===== src/rtl/imem_boot_loader_if.sv =====
// rtl/imem_boot_loader_if.sv - byte stream in and instruction-memory write port out
interface imem_boot_loader_if #(
    parameter int ADDR_W = 10
);
    logic              in_valid;
    logic [7:0]        in_data;
    logic              in_ready;
    logic              imem_we;
    logic [ADDR_W-1:0] imem_addr;
    logic [31:0]       imem_wdata;

    modport master (
        output in_valid, in_data,
        input  in_ready, imem_we, imem_addr, imem_wdata
    );

    modport slave (
        input  in_valid, in_data,
        output in_ready, imem_we, imem_addr, imem_wdata
    );
endinterface


===== src/rtl/imem_boot_loader.sv =====
// rtl/imem_boot_loader.sv - loads a checksummed byte-stream image into imem, then releases the core
module imem_boot_loader #(
    parameter int IMEM_DEPTH = 1024,
    parameter int ADDR_W     = 10
) (
    input  logic              clk,
    input  logic              rst,
    imem_boot_loader_if.slave bus,
    output logic              core_rst_o,
    output logic              done_o,
    output logic              error_o,
    output logic [ADDR_W:0]   words_loaded_o
);
    typedef enum logic [2:0] {S_HDR, S_LOAD, S_CSUM, S_DONE, S_ERROR} state_t;

    localparam logic [31:0]     DEPTH_W = 32'(IMEM_DEPTH);
    localparam logic [ADDR_W:0] IDX_ONE = (ADDR_W+1)'(1);

    state_t            state_q, state_d;
    logic [1:0]        cnt_q, cnt_d;
    logic [23:0]       shift_q, shift_d;
    logic [ADDR_W:0]   n_q, n_d;
    logic [ADDR_W:0]   idx_q, idx_d;
    logic [31:0]       acc_q, acc_d;
    logic              we_q, we_d;
    logic [ADDR_W-1:0] addr_q, addr_d;
    logic [31:0]       wdata_q, wdata_d;
    logic              ready_q, ready_d;
    logic              done_q, done_d;
    logic              error_q, error_d;
    logic              accept;
    logic [31:0]       word;
    logic [ADDR_W:0]   idx_inc;

    always_ff @(posedge clk or negedge rst) begin
        if (!rst) begin
            state_q <= S_HDR;
            cnt_q   <= '0;
            shift_q <= '0;
            n_q     <= '0;
            idx_q   <= '0;
            acc_q   <= '0;
            we_q    <= 1'b0;
            addr_q  <= '0;
            wdata_q <= '0;
            ready_q <= 1'b0;
            done_q  <= 1'b0;
            error_q <= 1'b0;
        end else begin
            state_q <= state_d;
            cnt_q   <= cnt_d;
            shift_q <= shift_d;
            n_q     <= n_d;
            idx_q   <= idx_d;
            acc_q   <= acc_d;
            we_q    <= we_d;
            addr_q  <= addr_d;
            wdata_q <= wdata_d;
            ready_q <= ready_d;
            done_q  <= done_d;
            error_q <= error_d;
        end
    end

    always_comb begin
        state_d = state_q;
        cnt_d   = cnt_q;
        shift_d = shift_q;
        n_d     = n_q;
        idx_d   = idx_q;
        acc_d   = acc_q;
        we_d    = 1'b0;
        addr_d  = addr_q;
        wdata_d = wdata_q;
        accept  = bus.in_valid && ready_q;
        // The fourth byte completes the word straight from the bus; earlier bytes sit in shift_q.
        word    = {bus.in_data, shift_q};
        idx_inc = idx_q + IDX_ONE;

        if (accept) begin
            cnt_d   = cnt_q + 2'd1;
            shift_d = {bus.in_data, shift_q[23:8]};
            if (cnt_q == 2'd3) begin
                case (state_q)
                    S_HDR: begin
                        idx_d = '0;
                        acc_d = '0;
                        if (word > DEPTH_W) begin
                            state_d = S_ERROR;
                        end else begin
                            n_d     = word[ADDR_W:0];
                            state_d = (word == 32'd0) ? S_CSUM : S_LOAD;
                        end
                    end
                    S_LOAD: begin
                        we_d    = 1'b1;
                        addr_d  = idx_q[ADDR_W-1:0];
                        wdata_d = word;
                        idx_d   = idx_inc;
                        acc_d   = acc_q + word;
                        if (idx_inc == n_q) state_d = S_CSUM;
                    end
                    S_CSUM:  state_d = (word == acc_q) ? S_DONE : S_ERROR;
                    default: state_d = state_q;
                endcase
            end
        end

        // Flags are registered from the next state so they move on the deciding edge.
        ready_d = (state_d == S_HDR) || (state_d == S_LOAD) || (state_d == S_CSUM);
        done_d  = (state_d == S_DONE);
        error_d = (state_d == S_ERROR);
    end

    assign bus.in_ready   = ready_q;
    assign bus.imem_we    = we_q;
    assign bus.imem_addr  = addr_q;
    assign bus.imem_wdata = wdata_q;
    assign done_o         = done_q;
    assign error_o        = error_q;
    assign core_rst_o     = done_q;
    assign words_loaded_o = idx_q;
endmodule


===== src/flat_wrapper.sv =====
// flat-port wrapper written by rule: the top's interface ports become plain ports
module imem_boot_loader_flat 
#(
    parameter int IMEM_DEPTH = 1024,
    parameter int ADDR_W     = 10
)
  (clk, rst, core_rst_o, done_o, error_o, words_loaded_o, bus_in_valid, bus_in_data, bus_in_ready, bus_imem_we, bus_imem_addr, bus_imem_wdata);
  imem_boot_loader_if #(.ADDR_W(ADDR_W)) bus_i ();
  input  logic clk;
  input  logic rst;
  output logic core_rst_o;
  output logic done_o;
  output logic error_o;
  output logic [ADDR_W:0] words_loaded_o;
  input wire logic [$bits(bus_i.in_valid)-1:0] bus_in_valid;
  input wire logic [$bits(bus_i.in_data)-1:0] bus_in_data;
  output wire logic [$bits(bus_i.in_ready)-1:0] bus_in_ready;
  output wire logic [$bits(bus_i.imem_we)-1:0] bus_imem_we;
  output wire logic [$bits(bus_i.imem_addr)-1:0] bus_imem_addr;
  output wire logic [$bits(bus_i.imem_wdata)-1:0] bus_imem_wdata;
  assign bus_i.in_valid = bus_in_valid;
  assign bus_i.in_data = bus_in_data;
  assign bus_in_ready = bus_i.in_ready;
  assign bus_imem_we = bus_i.imem_we;
  assign bus_imem_addr = bus_i.imem_addr;
  assign bus_imem_wdata = bus_i.imem_wdata;
  imem_boot_loader #(.IMEM_DEPTH(IMEM_DEPTH), .ADDR_W(ADDR_W)) u_core (.clk(clk), .rst(rst), .bus(bus_i), .core_rst_o(core_rst_o), .done_o(done_o), .error_o(error_o), .words_loaded_o(words_loaded_o));
endmodule

===== config.mk =====
export PLATFORM = ihp-sg13g2
export DESIGN_NAME = imem_boot_loader_flat
export DESIGN_NICKNAME = d
export VERILOG_FILES = /design/src/rtl/imem_boot_loader_if.sv /design/src/rtl/imem_boot_loader.sv /design/src/flat_wrapper.sv
export SDC_FILE = /design/constraint.sdc
export NUM_CORES = 1
export LEC_CHECK = 0
export BUFFER_PORTS_ARGS = -buffer_cell sg13g2_buf_2
export CORE_MARGIN = 22
export CORE_UTILIZATION = 44
export CTS_CLUSTER_SIZE = 8
export DETAILED_ROUTE_END_ITERATION = 6
export GPL_TIMING_DRIVEN = 0
export RECOVER_POWER = 100
export SLEW_MARGIN = 10
export SYNTH_ARGS = -nofsm -noshare
export SYNTH_HDL_FRONTEND = slang
export SYNTH_SLANG_ARGS = --single-unit
export TNS_END_PERCENT = 10

===== constraint.sdc =====
create_clock -name clk -period 2.6 [get_ports clk]
set_input_delay 0.39 -clock clk [delete_from_list [all_inputs] [get_ports clk]]
set_output_delay 0.39 -clock clk [all_outputs]
set_load 0.01 [all_outputs]

---- Word-level counts from Yosys, hierarchy flattened ----
Index checks and enable logic that the tools add are counted.
word-level totals
  register bits ........................... 129
  input port bits ......................... 11
  output and inout bits ................... 58
  logic and storage cells ................. 48
operators by class
  add/subtract/negate cells ............... 3
  magnitude comparators ................... 1
  equal/unequal tests ..................... 9
  mux-type cells .......................... 12
  bitwise logic cells ..................... 1
  reductions and logical operators ........ 10
operators with widths
  kind                                                                                count
  32-bit case mux with 2 select lines                                                 1
  32-bit adder                                                                        1
  32-bit equality test                                                                1
  32-bit by 11-bit greater-than comparator with 1-bit output (second input constant)  1
  32-bit zero test                                                                    1
  11-bit case mux with 2 select lines                                                 1
  3-bit 2-to-1 mux                                                                    5
  11-bit by 1-bit adder with 11-bit output (second input constant)                    1
  11-bit equality test                                                                1
  3-bit by 2-bit equality test with 1-bit output (second input constant)              3
  3-bit case mux with 3 select lines                                                  1
  3-bit by 1-bit equality test with 1-bit output (second input constant)              2
  3-bit zero test                                                                     2
  3-bit AND reduction                                                                 2
  4-bit AND reduction                                                                 1
  3-bit equality test (second input constant)                                         1
  1-bit 2-to-1 mux                                                                    3
  2-bit by 1-bit adder with 2-bit output (second input constant)                      1
  2-bit equality test (second input constant)                                         1
  1-bit logical OR                                                                    2
  2-bit 2-to-1 mux                                                                    1
  2-bit nonzero test                                                                  1
  1-bit logical AND                                                                   1
  1-bit NOT                                                                           1

---- Logic depth before layout (Yosys ltp) ----
Gate-level depths: netlist (run 1).
  word-level depth ........................ 9
  gate-level depth with buffers ........... 17
  gate-level depth less buffers ........... 13

---- Worst setup path before layout (run 1) ----
OpenSTA, ideal clock, no wires.
  path type ............................... register -> register
  start point ............................. register u_core.shift_q[0]
  end point ............................... register u_core.acc_q[18]
  library setup time ...................... 0.119 ns
  arrival ................................. 1.907 ns
  required time ........................... 2.481 ns
  setup slack ............................. 0.574 ns
  stages on the path, launching flop included .. 18
  buffers on the path ..................... 4
  clock period less this slack ............ 2.026 ns
  cell sequence ........................... dfrbpq_1 buf_8 a22oi_1 or2_1 buf_4 a22oi_1 nand4_1 nand3_1 buf_4 nand4_1 nand4_1 buf_4 a221oi_1 or3_1 o21ai_1 nand4_1 mux2_1 a21o_1
between the ends
  cells in the longest elaborated chain, start to end .. 2
RTL lines
  item                                 line                     source
  from (decl)                          imem_boot_loader.sv:21   logic [23:0] shift_q, shift_d;
  from (signal assigned)               imem_boot_loader.sv:52   shift_q <= shift_d;
  32-bit adder                         imem_boot_loader.sv:100  acc_d = acc_q + word;
  32-bit case mux with 2 select lines  imem_boot_loader.sv:84   case (state_q)
  to (signal assigned)                 imem_boot_loader.sv:42   acc_q <= '0;
  to (signal assigned)                 imem_boot_loader.sv:55   acc_q <= acc_d;
  to (decl)                            imem_boot_loader.sv:24   logic [31:0] acc_q, acc_d;
Every way passes these cells.
A chain may end at the register's enable or synchronous reset.

---- Final worst setup path (run 1) ----
Ends and elaborated chain as after synthesis.

==> results of run 1 <==
[path summary, 6_finish.rpt]
check	cells after the start	start	endpoint
worst max-delay path	17	u_core.shift_q[0]$_DFFE_PN0P_	u_core.acc_q[18]$_DFFE_PN0P_
worst min-delay path	2	bus_in_data[5]	u_core.bus.imem_wdata[29]$_DFFE_PN0P_
worst max register to register	17	u_core.shift_q[0]$_DFFE_PN0P_	u_core.acc_q[18]$_DFFE_PN0P_
worst min register to register	1	u_core.cnt_q[1]$_DFFE_PN0P_	u_core.cnt_q[1]$_DFFE_PN0P_
max in group asynchronous	4	rst	u_core.bus.imem_wdata[14]$_DFFE_PN0P_
min in group asynchronous	2	rst	u_core.words_loaded_o[0]$_DFFE_PN0P_
[power breakdown]
part | internal, W | total [W] | switching, W
sequential | 0.00299 | 0.00305 | 0.0000598
clock | 0.00182 | 0.00256 | 0.000734
combinational | 0.000631 | 0.00149 | 0.000858
total | 0.00544 | 0.00710 | 0.00165
[layer usage]
| layer | track usage [%] | vias to the layer above | share of wire [%] |
|---|---|---|---|
| Metal1 | - | 3501 | - |
| Metal2 | 19.4 | 3097 | 50 |
| Metal3 | 14.0 | 159 | 46 |
| Metal4 | 0.242 | 0 | 3.4 |
| Metal5 | 0 | - | 0 |
[cells in the final DEF, fill, tap and decap left out]
cell type    n
xor2_1      16
nand3_1     18
and3_1      10
nand4_1     20
nor2_1      57
or3_1        3
and2_1      14
mux2_1      86
or4_1        1
nor3_1      36
mux2_2       3
inv_1       55
inv_2        3
nor2_2       2
nor4_2       1
nor3_2       1
or2_1       15
nand2b_2     1
a21oi_1     28
buf_1      198
nor4_1      19
a22oi_1     43
o21ai_1     43
buf_16      16
buf_8       49
dfrbpq_1   129
nand2b_1    12
a21oi_2      2
and4_1       1
xnor2_1     42
buf_4       12
a21o_1      33
a221oi_1    15
buf_2       15
nor2b_1      7
nand2_1     54
nand3b_1     6
[per-stage QoR]
step / utilization, % / cells / hold WS, ns / total power [W]
after floorplan: - / 883 / 0.254 / 0.00408
final: 52.8 / 1066 / 0.230 / 0.00710
after CTS: 53.1 / 1065 / 0.211 / 0.00710
after detailed placement: 48.4 / 1015 / 0.274 / 0.00454
after global placement: 46.8 / 944 / 0.272 / 0.00443
after global routing: 52.8 / 1066 / 0.222 / 0.00736
[state kept, by name (all words and copies together), names as in the netlist]
| name | count |
|---|---|
| u_core.state_q | 3 |
| u_core.acc_q | 32 |
| u_core.core_rst_o | 1 |
| u_core.cnt_q | 2 |
| u_core.bus.in_ready | 1 |
| u_core.error_o | 1 |
| u_core.bus.imem_wdata | 32 |
| u_core.bus.imem_addr | 10 |
| u_core.shift_q | 24 |
| u_core.n_q | 11 |
| u_core.bus.imem_we | 1 |
| u_core.words_loaded_o | 11 |
[layout make-up]
| class | instances | area [sq um] | area share, % |
|---|---|---|---|
| clock inverters | 1 | 5.44 | 0.0320 |
| multi-input cells | 589 | 6740 | 39.6 |
| inverters | 57 | 316 | 1.86 |
| clock buffers | 49 | 1500 | 8.84 |
| plain buffers | 108 | 1140 | 6.73 |
| repair buffers | 133 | 980 | 5.76 |
| flip-flops and latches | 129 | 6320 | 37.2 |
[worst max-delay path, delay by kind of cell, from the launching register on]
| kind | cells | cell delay, ns |
|---|---|---|
| multiplexers | 1 | 0.18 |
| flip-flops | 1 | 0.19 |
| AND/OR/NAND/NOR | 7 | 1.06 |
| AO/OA/AOI/OAI | 5 | 0.50 |
| buffers and inverters | 4 | 0.43 |
[what timing repair did]
item | CTS | global route
resized for setup | 0 | 10
endpoints found under the setup margin | 0 | 9
setup buffers | 0 | 1
hold buffers | 0 | 0
[cell families (layout without fill, tap and decap cells)]
| family | after synthesis | after routing | synth area share, % |
|---|---|---|---|
| AO/OA/AOI/OAI | 164 | 164 | 12.2 |
| XOR/XNOR | 58 | 58 | 5.80 |
| buffers and inverters | 165 | 348 | 10.2 |
| flip-flops | 129 | 129 | 43.5 |
| multiplexers | 89 | 89 | 11.2 |
| AND/OR/NAND/NOR | 278 | 278 | 17.1 |
==> metrics.txt, run 1 <==
status finished with violations; failing checks fanout limit; Final Hold Fails 0; CP Class flop to flop; vias in the first global route 6,675; Routed WL around 32,000 um; slew of the pin with the lowest slew margin between 0.5 and 0.6 ns; via density per instance approximately 6.3; Avg Cell Area, Syn between 15 and 20 sq um; CP Max Fanout 8; Reg2Reg Setup Slack 0.14 ns; Fillers between 1,500 and 2,000; Layout Skew ~0.0040 ns; setup_tns 0 ns; most common cell in the netlist dfrbpq_1; P&R area growth vs syn 17.1%; CP max-delay cell nand4_1; most common flop cell mapped by yosys dfrbpq_1; H-tree lvl count 5; diode count 0; global-route wire length before repair 47,600 um; area leader, netlist dfrbpq_1; clock-pin slew on the worst setup and hold paths approximately 0.020 ns; WL/cell 29.7 um; Placed Instance Area 0.0156 sq mm; total CTS buffers a little under 50; boundary pin count 69; Yosys top cell area share 43.5%; CP arrival 2.71 ns; syn nets roughly 890; vias 6,757; Max Freq 0.407 GHz; DIE HEIGHT around 230 um; VDD IR max 9.63 mV; Routed Antenna Nets 0; Yosys cell types 35; Most Frequent Cell on Critical Path nand4_1; DR pass1 iterations 5; pin count of the biggest net entering global routing 17; Yosys Warn Count 1; initial antenna violation count 0; Syn Std Cell Area 0.0145 sq mm; gr ovfl total 0; Commonest cells post-synth 129 x dfrbpq_1, 86 x mux2_1, 71 x buf_1; initial core utilization 45.1%; GP Congestion 0.526; Routed Metal4 length 1080 um; max-fanout violation count 1; Die W 226 um; CP Data Required Time 2.85 ns; Metal3 WL 14,600 um; share of layout cells above drive strength 1 9.85%; sequential fraction of the synthesis area approximately 44%; critical path launch point type flop; RSZ-0062 raised after global routing no; Port Buffers around 60; max-cap viol count 0; placed wire-length estimate 24,000 um; Sink Count ~130; leading post-synthesis cells by cell area dfrbpq_1 44%, mux2_1 11%, xnor2_1 4.2%, buf_1 3.5%, a22oi_1 3.2%; pre-CTS setup slack 0.0855 ns; Metal2 WL around 16,000 um; Clock Tree Buf Depth 3; Static Leak 1060 nW; Core Region 0.0322 sq mm; Hold Path Class input port to flop; min cycle time layout 2.46 ns; delay of the slowest critical-path stage ~0.22 ns; # Taps 0; post-synthesis register bit count about 130; Root Buffer buf_8; Final setup violation count 0; DRC errors left 0; CTS tree done; Power Density roughly 420 mW/mm^2; Cell Rows 47; Worst setup EP type flop; Nets 1,078; worst path cell trace buf_8, a22oi_1, or2_1, buf_4, a22oi_1, nand4_1, nand3_1, buf_1, nand4_1, nand4_1, buf_4, a221oi_1, or3_1, o21ai_1, nand4_1, mux2_1, a21o_1; period utilization between 90% and 100%; later-pin clock latency in the skew report approximately 0.37 ns; Die ar. a little over 0.05 sq mm; design area 0.0170 sq mm; Pins Over Slew Limit 0; Post-Synthesis Cells 883; relative slew slack between 70% and 80%; GRT Total Usage 8.24%; DR iter-0 viols 379; PnR worst setup slack 0.141 ns
(Power assumes the default switching activity.)
==> run 2: changes to the inputs <==
==> constraint.sdc (replaced) <==
create_clock -name clk -period 2.8 [get_ports clk]
set_input_delay 0.42 -clock clk [delete_from_list [all_inputs] [get_ports clk]]
set_output_delay 0.42 -clock clk [all_outputs]
set_load 0.01 [all_outputs]
==> metrics.txt, run 2 (synthesis results as in run 1) <==
Sink Count 129 (unchanged); relative slew slack 78.2% (+0.17 points); DRC errors left 0 (unchanged); GP Congestion 0.526 (unchanged); Root Buffer buf_8; post-CTS setup repair buffer count 0 (unchanged); Final Hold Fails 0 (unchanged); Reg2Reg Setup Slack 0.19 ns (+0.05 ns); Fillers 1,835 (+0.11%); RSZ-0062 raised after global routing no; Critical Path Start u_core.shift_q[17]$_DFFE_PN0P_; DR pass1 iterations 5 (unchanged); min cycle time layout 2.61 ns (+0.151 ns); slew of the pin with the lowest slew margin 0.546 ns (-0.00436 ns); Clock Tree Buf Depth 3 (unchanged); boundary pin count 69 (unchanged); Nets 1,077 (-0.093%); Die ar. 0.0509 sq mm (unchanged); H-tree lvl count 5 (unchanged); Core Region 0.0322 sq mm (unchanged); most frequent cells in the layout 206 x buf_1, 129 x dfrbpq_1, 86 x mux2_1; pin count of the biggest net entering global routing 17 (unchanged); WL/cell 29.6 um (-0.18%); max-fanout violation count 1 (unchanged); commonest non-fill, non-tap cell in the layout buf_1; Worst R2R Path Depth 15 (-2); share of layout cells above drive strength 1 8.64% (-1.2 points); placed wire-length estimate 24,000 um (unchanged); CP arrival 2.86 ns (+0.15 ns); Register Area 0.00632 sq mm (unchanged); Worst setup EP type flop; # Taps 0 (unchanged); global-route wire length before repair 47,600 um (unchanged); GRT Total Usage 8.24% (unchanged); Critical R2R Capture u_core.acc_q[29]$_DFFE_PN0P_; Worst Setup EP u_core.acc_q[29]$_DFFE_PN0P_; Final setup violation count 0 (unchanged); total CTS buffers 49 (unchanged); GRT busiest layer Metal2; initial antenna violation count 0 (unchanged); max-cap viol count 0 (unchanged); Port Buffers 61 (unchanged); Die W 226 um (unchanged); DR iter-0 viols 402 (+6.1%); placed instance count 1,015 (unchanged); VDD IR max 8.96 mV (-7.0%); Metal3 usage 14.0% (unchanged); Overall Power 0.00656 W (-7.6%); DIE HEIGHT 226 um (unchanged); later-pin clock latency in the skew report 0.37 ns (about the same); Metal2 Usage GRT 19.4% (unchanged); Pins Over Slew Limit 0 (unchanged); via density per instance 6.37 (+0.46%); Critical R2R Launch u_core.shift_q[17]$_DFFE_PN0P_; gr ovfl total 0 (unchanged); Layout Skew 0.00426 ns (+0.000253 ns); critical path launch point type flop; CP Class flop to flop; area taken by multi-input logic gates 0.00672 sq mm (-0.38%); Hold Buf Count CTS 0 (unchanged); Routed WL 31,500 um (-0.27%); failing checks fanout limit; Static Leak 1060 nW (+0.32%); diode count 0 (unchanged); setup_tns 0 ns (unchanged); CP Data Required Time 3.05 ns (+0.20 ns); Non-Filler Instances 1,065 (-0.094%); CTS tree done; initial core utilization 45.1% (unchanged); vias 6,782 (+0.37%); Metal4 usage 0.242% (unchanged); Max Freq 0.383 GHz (-5.8%); P&R area growth vs syn 16.7%; Cell Rows 47 (unchanged); Hold Path Class input port to flop; Routed Antenna Nets 0 (unchanged); vias in the first global route 6,675 (unchanged); clock-pin slew on the worst setup and hold paths 0.02 ns (about the same); CP Max Fanout 8 (unchanged); status finished with violations; PostCTS Resize Cnt 0 (unchanged); Power Density 387 mW/mm^2 (-7.2%); period utilization 93.2% (-1.4 points)
[run 2: changes by cell type in the layout (fill, tap and decap cells not counted), sizes merged]
cell,previous run,this run
buf,290,289
[run 2: worst min path at each step]
stage / end / cells past startpoint / from / slack (ns)
after floorplan: u_core.bus.in_ready$_DFF_PN0_ / 1 / u_core.state_q[2]$_DFF_PN0_ / 0.25
after global placement: u_core.cnt_q[0]$_DFFE_PN0P_ / 1 / u_core.cnt_q[0]$_DFFE_PN0P_ / 0.27
after detailed placement: u_core.cnt_q[0]$_DFFE_PN0P_ / 1 / u_core.cnt_q[0]$_DFFE_PN0P_ / 0.27
after CTS: u_core.bus.imem_wdata[29]$_DFFE_PN0P_ / 2 / bus_in_data[5] / 0.24
after global routing: u_core.bus.imem_wdata[29]$_DFFE_PN0P_ / 2 / bus_in_data[5] / 0.25
final: u_core.bus.imem_wdata[29]$_DFFE_PN0P_ / 2 / bus_in_data[5] / 0.26
[run 2: metal layers]
layer / share of wire [%] / wire (um)
Metal2: 49 / 15600
Metal3: 46 / 14600
Metal5: 0.079 / 25
Metal4: 4.3 / 1360
[run 2: worst max-delay path, cell delays in order (launching register included)]
cell and delay (ns):
dfrbpq_1 0.16, buf_1 0.12, buf_1 0.25, xnor2_1 0.16, nor4_1 0.21, nand3_1 0.17
nand2b_1 0.11, a21oi_1 0.15, nor4_1 0.16, nor4_1 0.23, a221oi_1 0.08, nand2b_2 0.15
a21o_1 0.16, xnor2_1 0.09, mux2_1 0.18, a21o_1 0.11
[run 2: area by class of cell]
| cell class | instances | area share [%] |
|---|---|---|
| Buffer | 108 | 6.64 |
| Clock buffer | 49 | 8.88 |
| Clock inverter | 1 | 0.0321 |
| Inverter | 57 | 1.86 |
| Multi-Input combinational cell | 589 | 39.6 |
| Sequential cell | 129 | 37.3 |
| Timing Repair Buffer | 132 | 5.67 |
[run 2: per-stage QoR]
stage | hold slack [ns] | utilization (%) | setup slack (ns) | area (sq um)
finish | 0.260 | 52.6 | 0.190 | 16900
floorplan | 0.254 | - | 0.774 | 14500
detailed placement | 0.274 | 48.4 | 0.285 | 15600
global route | 0.252 | 52.6 | 0.0325 | 16900
CTS | 0.241 | 53.1 | 0.273 | 17100
global placement | 0.272 | 46.8 | 0.412 | 15100
[run 2: report_power, final]
group          switching (W)  internal (W)  total (W)
Combinational       0.000793      0.000562    0.00135
Clock               0.000680       0.00169    0.00237
Sequential         0.0000535       0.00278    0.00283
Total                0.00153       0.00503    0.00656
==> run 3: changes to the inputs <==
--- a/config.mk
+++ b/config.mk
@@ -6,7 +6,6 @@
 export NUM_CORES = 1
 export LEC_CHECK = 0
 export BUFFER_PORTS_ARGS = -buffer_cell sg13g2_buf_2
-export CORE_MARGIN = 22
 export CORE_UTILIZATION = 44
 export CTS_CLUSTER_SIZE = 8
 export DETAILED_ROUTE_END_ITERATION = 6
==> metrics.txt, run 3 (synthesis results as in run 1) <==
status finished with violations; failing checks fanout limit; Metal3 WL 14,600 um (+0.49%); relative slew slack 79.0% (+0.82 points); DRC errors left 0 (unchanged); Port Buffers 61 (unchanged); P&R area growth vs syn 16.8% (about the same); Core Region 0.0321 sq mm (-0.26%); power share of the clock group 36.5% (+0.3 points); placed wire-length estimate 23,700 um (-1.4%); GRT Total Usage 8.88% (+0.63 points); clock-pin slew on the worst setup and hold paths 0.03 ns (about the same); Die ar. 0.0470 sq mm (-7.8%); Metal2 WL 15,300 um (-1.6%); max-fanout violation count 1 (unchanged); post-CTS setup repair buffer count 0 (unchanged); pin count of the biggest net entering global routing 17 (unchanged); Routed WL 31,400 um (-0.53%); Reg power frac 43.0% (-0.2 points); vias 6,848 (+0.97%); Power Density 389 mW/mm^2 (+0.40%); Static Leak 1060 nW (-0.15%); Nets 1,078 (+0.093%); Final Hold Fails 0 (unchanged); Layout Skew 0.00546 ns (+0.00120 ns); initial core utilization 45.2% (+0.12 points); Overall Power 0.00659 W (+0.46%); Routed Metal4 length 1320 um (-3.2%); via density per instance 6.42 (+0.88%); # Taps 0 (unchanged); Pins Over Slew Limit 0 (unchanged); CTS tree done; DR iter-0 viols 368 (-8.5%); Final Util 52.7% (+0.17 points); Worst setup EP type flop; boundary pin count 69 (unchanged); most frequent cells in the layout 206 x buf_1, 129 x dfrbpq_1, 86 x mux2_1; WL/cell 29.4 um (-0.63%); Sw Share 23.5% (+0.23 points); Cell Rows 47 (unchanged); CP Class flop to flop; critical path launch point type flop; commonest non-fill, non-tap cell in the layout buf_1; GP Congestion 0.513 (-2.4%); diode count 0 (unchanged); combinational power share 20.5% (-0.2 points); Clock Tree Buf Depth 3 (unchanged); max-cap viol count 0 (unchanged); period utilization 91.7% (-1.5 points); CP Data Required Time 3.05 ns (about the same); Final setup violation count 0 (unchanged); min cycle time layout 2.57 ns (-0.0421 ns); setup_tns 0 ns (unchanged); Non-Filler Instances 1,066 (+0.094%); Pint 0.00504 W (+0.15%); Root Buffer buf_8; placed instance count 1,016 (+0.099%); initial antenna violation count 0 (unchanged); slew of the pin with the lowest slew margin 0.525 ns (-0.0205 ns); switching power 0.00155 W (+1.5%); Sink Count 129 (unchanged); CP arrival 2.82 ns (-0.04 ns); PostCTS Resize Cnt 0 (unchanged); CP Max Fanout 8 (unchanged); DR pass1 iterations 5 (unchanged); total CTS buffers 49 (unchanged); Hold Path Class flop to flop; Hold Buf Count CTS 0 (unchanged); Routed Antenna Nets 0 (unchanged); share of layout cells above drive strength 1 8.63% (about the same); vias in the first global route 6,910 (+3.5%); H-tree lvl count 5 (unchanged); VDD IR max 6.69 mV (-25%); Max Freq 0.389 GHz (+1.6%); gr ovfl total 0 (unchanged); DIE HEIGHT 217 um (-4.0%); later-pin clock latency in the skew report 0.37 ns (about the same); RSZ-0062 raised after global routing no; global-route wire length before repair 48,000 um (+0.76%); Die W 217 um (-4.0%)
-- run 3: cell types whose count changed in the layout (fill, tap and decap cells not counted) --
| cell | previous run | this run |
|---|---|---|
| buf_2 | 7 | 8 |
| buf_4 | 12 | 11 |
| dlygate4sd3_1 | 0 | 1 |
-- run 3: power groups by stage --
stage / clock [W] / sequential [W] / combinational [W]
after CTS: 0.00241 / 0.00283 / 0.00136
after global routing: 0.00250 / 0.00284 / 0.00149
after floorplan: 0 / 0.00284 / 0.000942
after detailed placement: 0 / 0.00285 / 0.00136
after global placement: 0 / 0.00286 / 0.00125
final: 0.00240 / 0.00283 / 0.00135
-- run 3: worst paths after layout --
check                                                endpoint  slack (ns)                           start  depth (start not counted)
max in group asynchronous        u_core.acc_q[23]$_DFFE_PN0P_        1.59                             rst                          5
worst max register to register   u_core.acc_q[29]$_DFFE_PN0P_        0.23  u_core.shift_q[14]$_DFFE_PN0P_                         15
worst min register to register    u_core.cnt_q[1]$_DFFE_PN0P_        0.28     u_core.cnt_q[1]$_DFFE_PN0P_                          1
worst min-delay path              u_core.cnt_q[1]$_DFFE_PN0P_        0.28     u_core.cnt_q[1]$_DFFE_PN0P_                          1
worst max-delay path             u_core.acc_q[29]$_DFFE_PN0P_        0.23  u_core.shift_q[14]$_DFFE_PN0P_                         15
min in group asynchronous       u_core.shift_q[9]$_DFFE_PN0P_        0.44                             rst                          2
-- run 3: final cells by class --
type	count	area, sq um
fillers	1805	15200
multi-input cells	589	6720
flip-flops and latches	129	6320
clock buffers	49	1500
plain buffers	108	1130
repair buffers	133	969
inverters	57	316
clock inverters	1	5.44
-- run 3: critical path, cell delays in order (launching register included) --
cell and delay [ns]:
dfrbpq_1 0.17, buf_1 0.11, buf_1 0.19, a21oi_1 0.16, a221oi_1 0.09, or3_1 0.17
a221oi_1 0.14, nor3_1 0.10, nor4_1 0.37, nor4_1 0.16, a221oi_1 0.11, nand2b_2 0.14
a21o_1 0.14, xnor2_1 0.10, mux2_1 0.18, a21o_1 0.11
-- run 3: through the flow --
step,cell area (sq um),setup slack (ns),hold slack [ns]
after floorplan,14500,0.774,0.254
after global placement,15100,0.402,0.270
after detailed placement,15600,0.321,0.276
after CTS,17100,0.310,0.266
after global routing,17000,0.0547,0.255
final,17000,0.232,0.279
-- run 3: layer usage --
layer	global-route usage, %	part of all wire [%]
Metal2	20.9	49
Metal5	0	0.26
Metal3	15.1	47
Metal4	0.0558	4.2
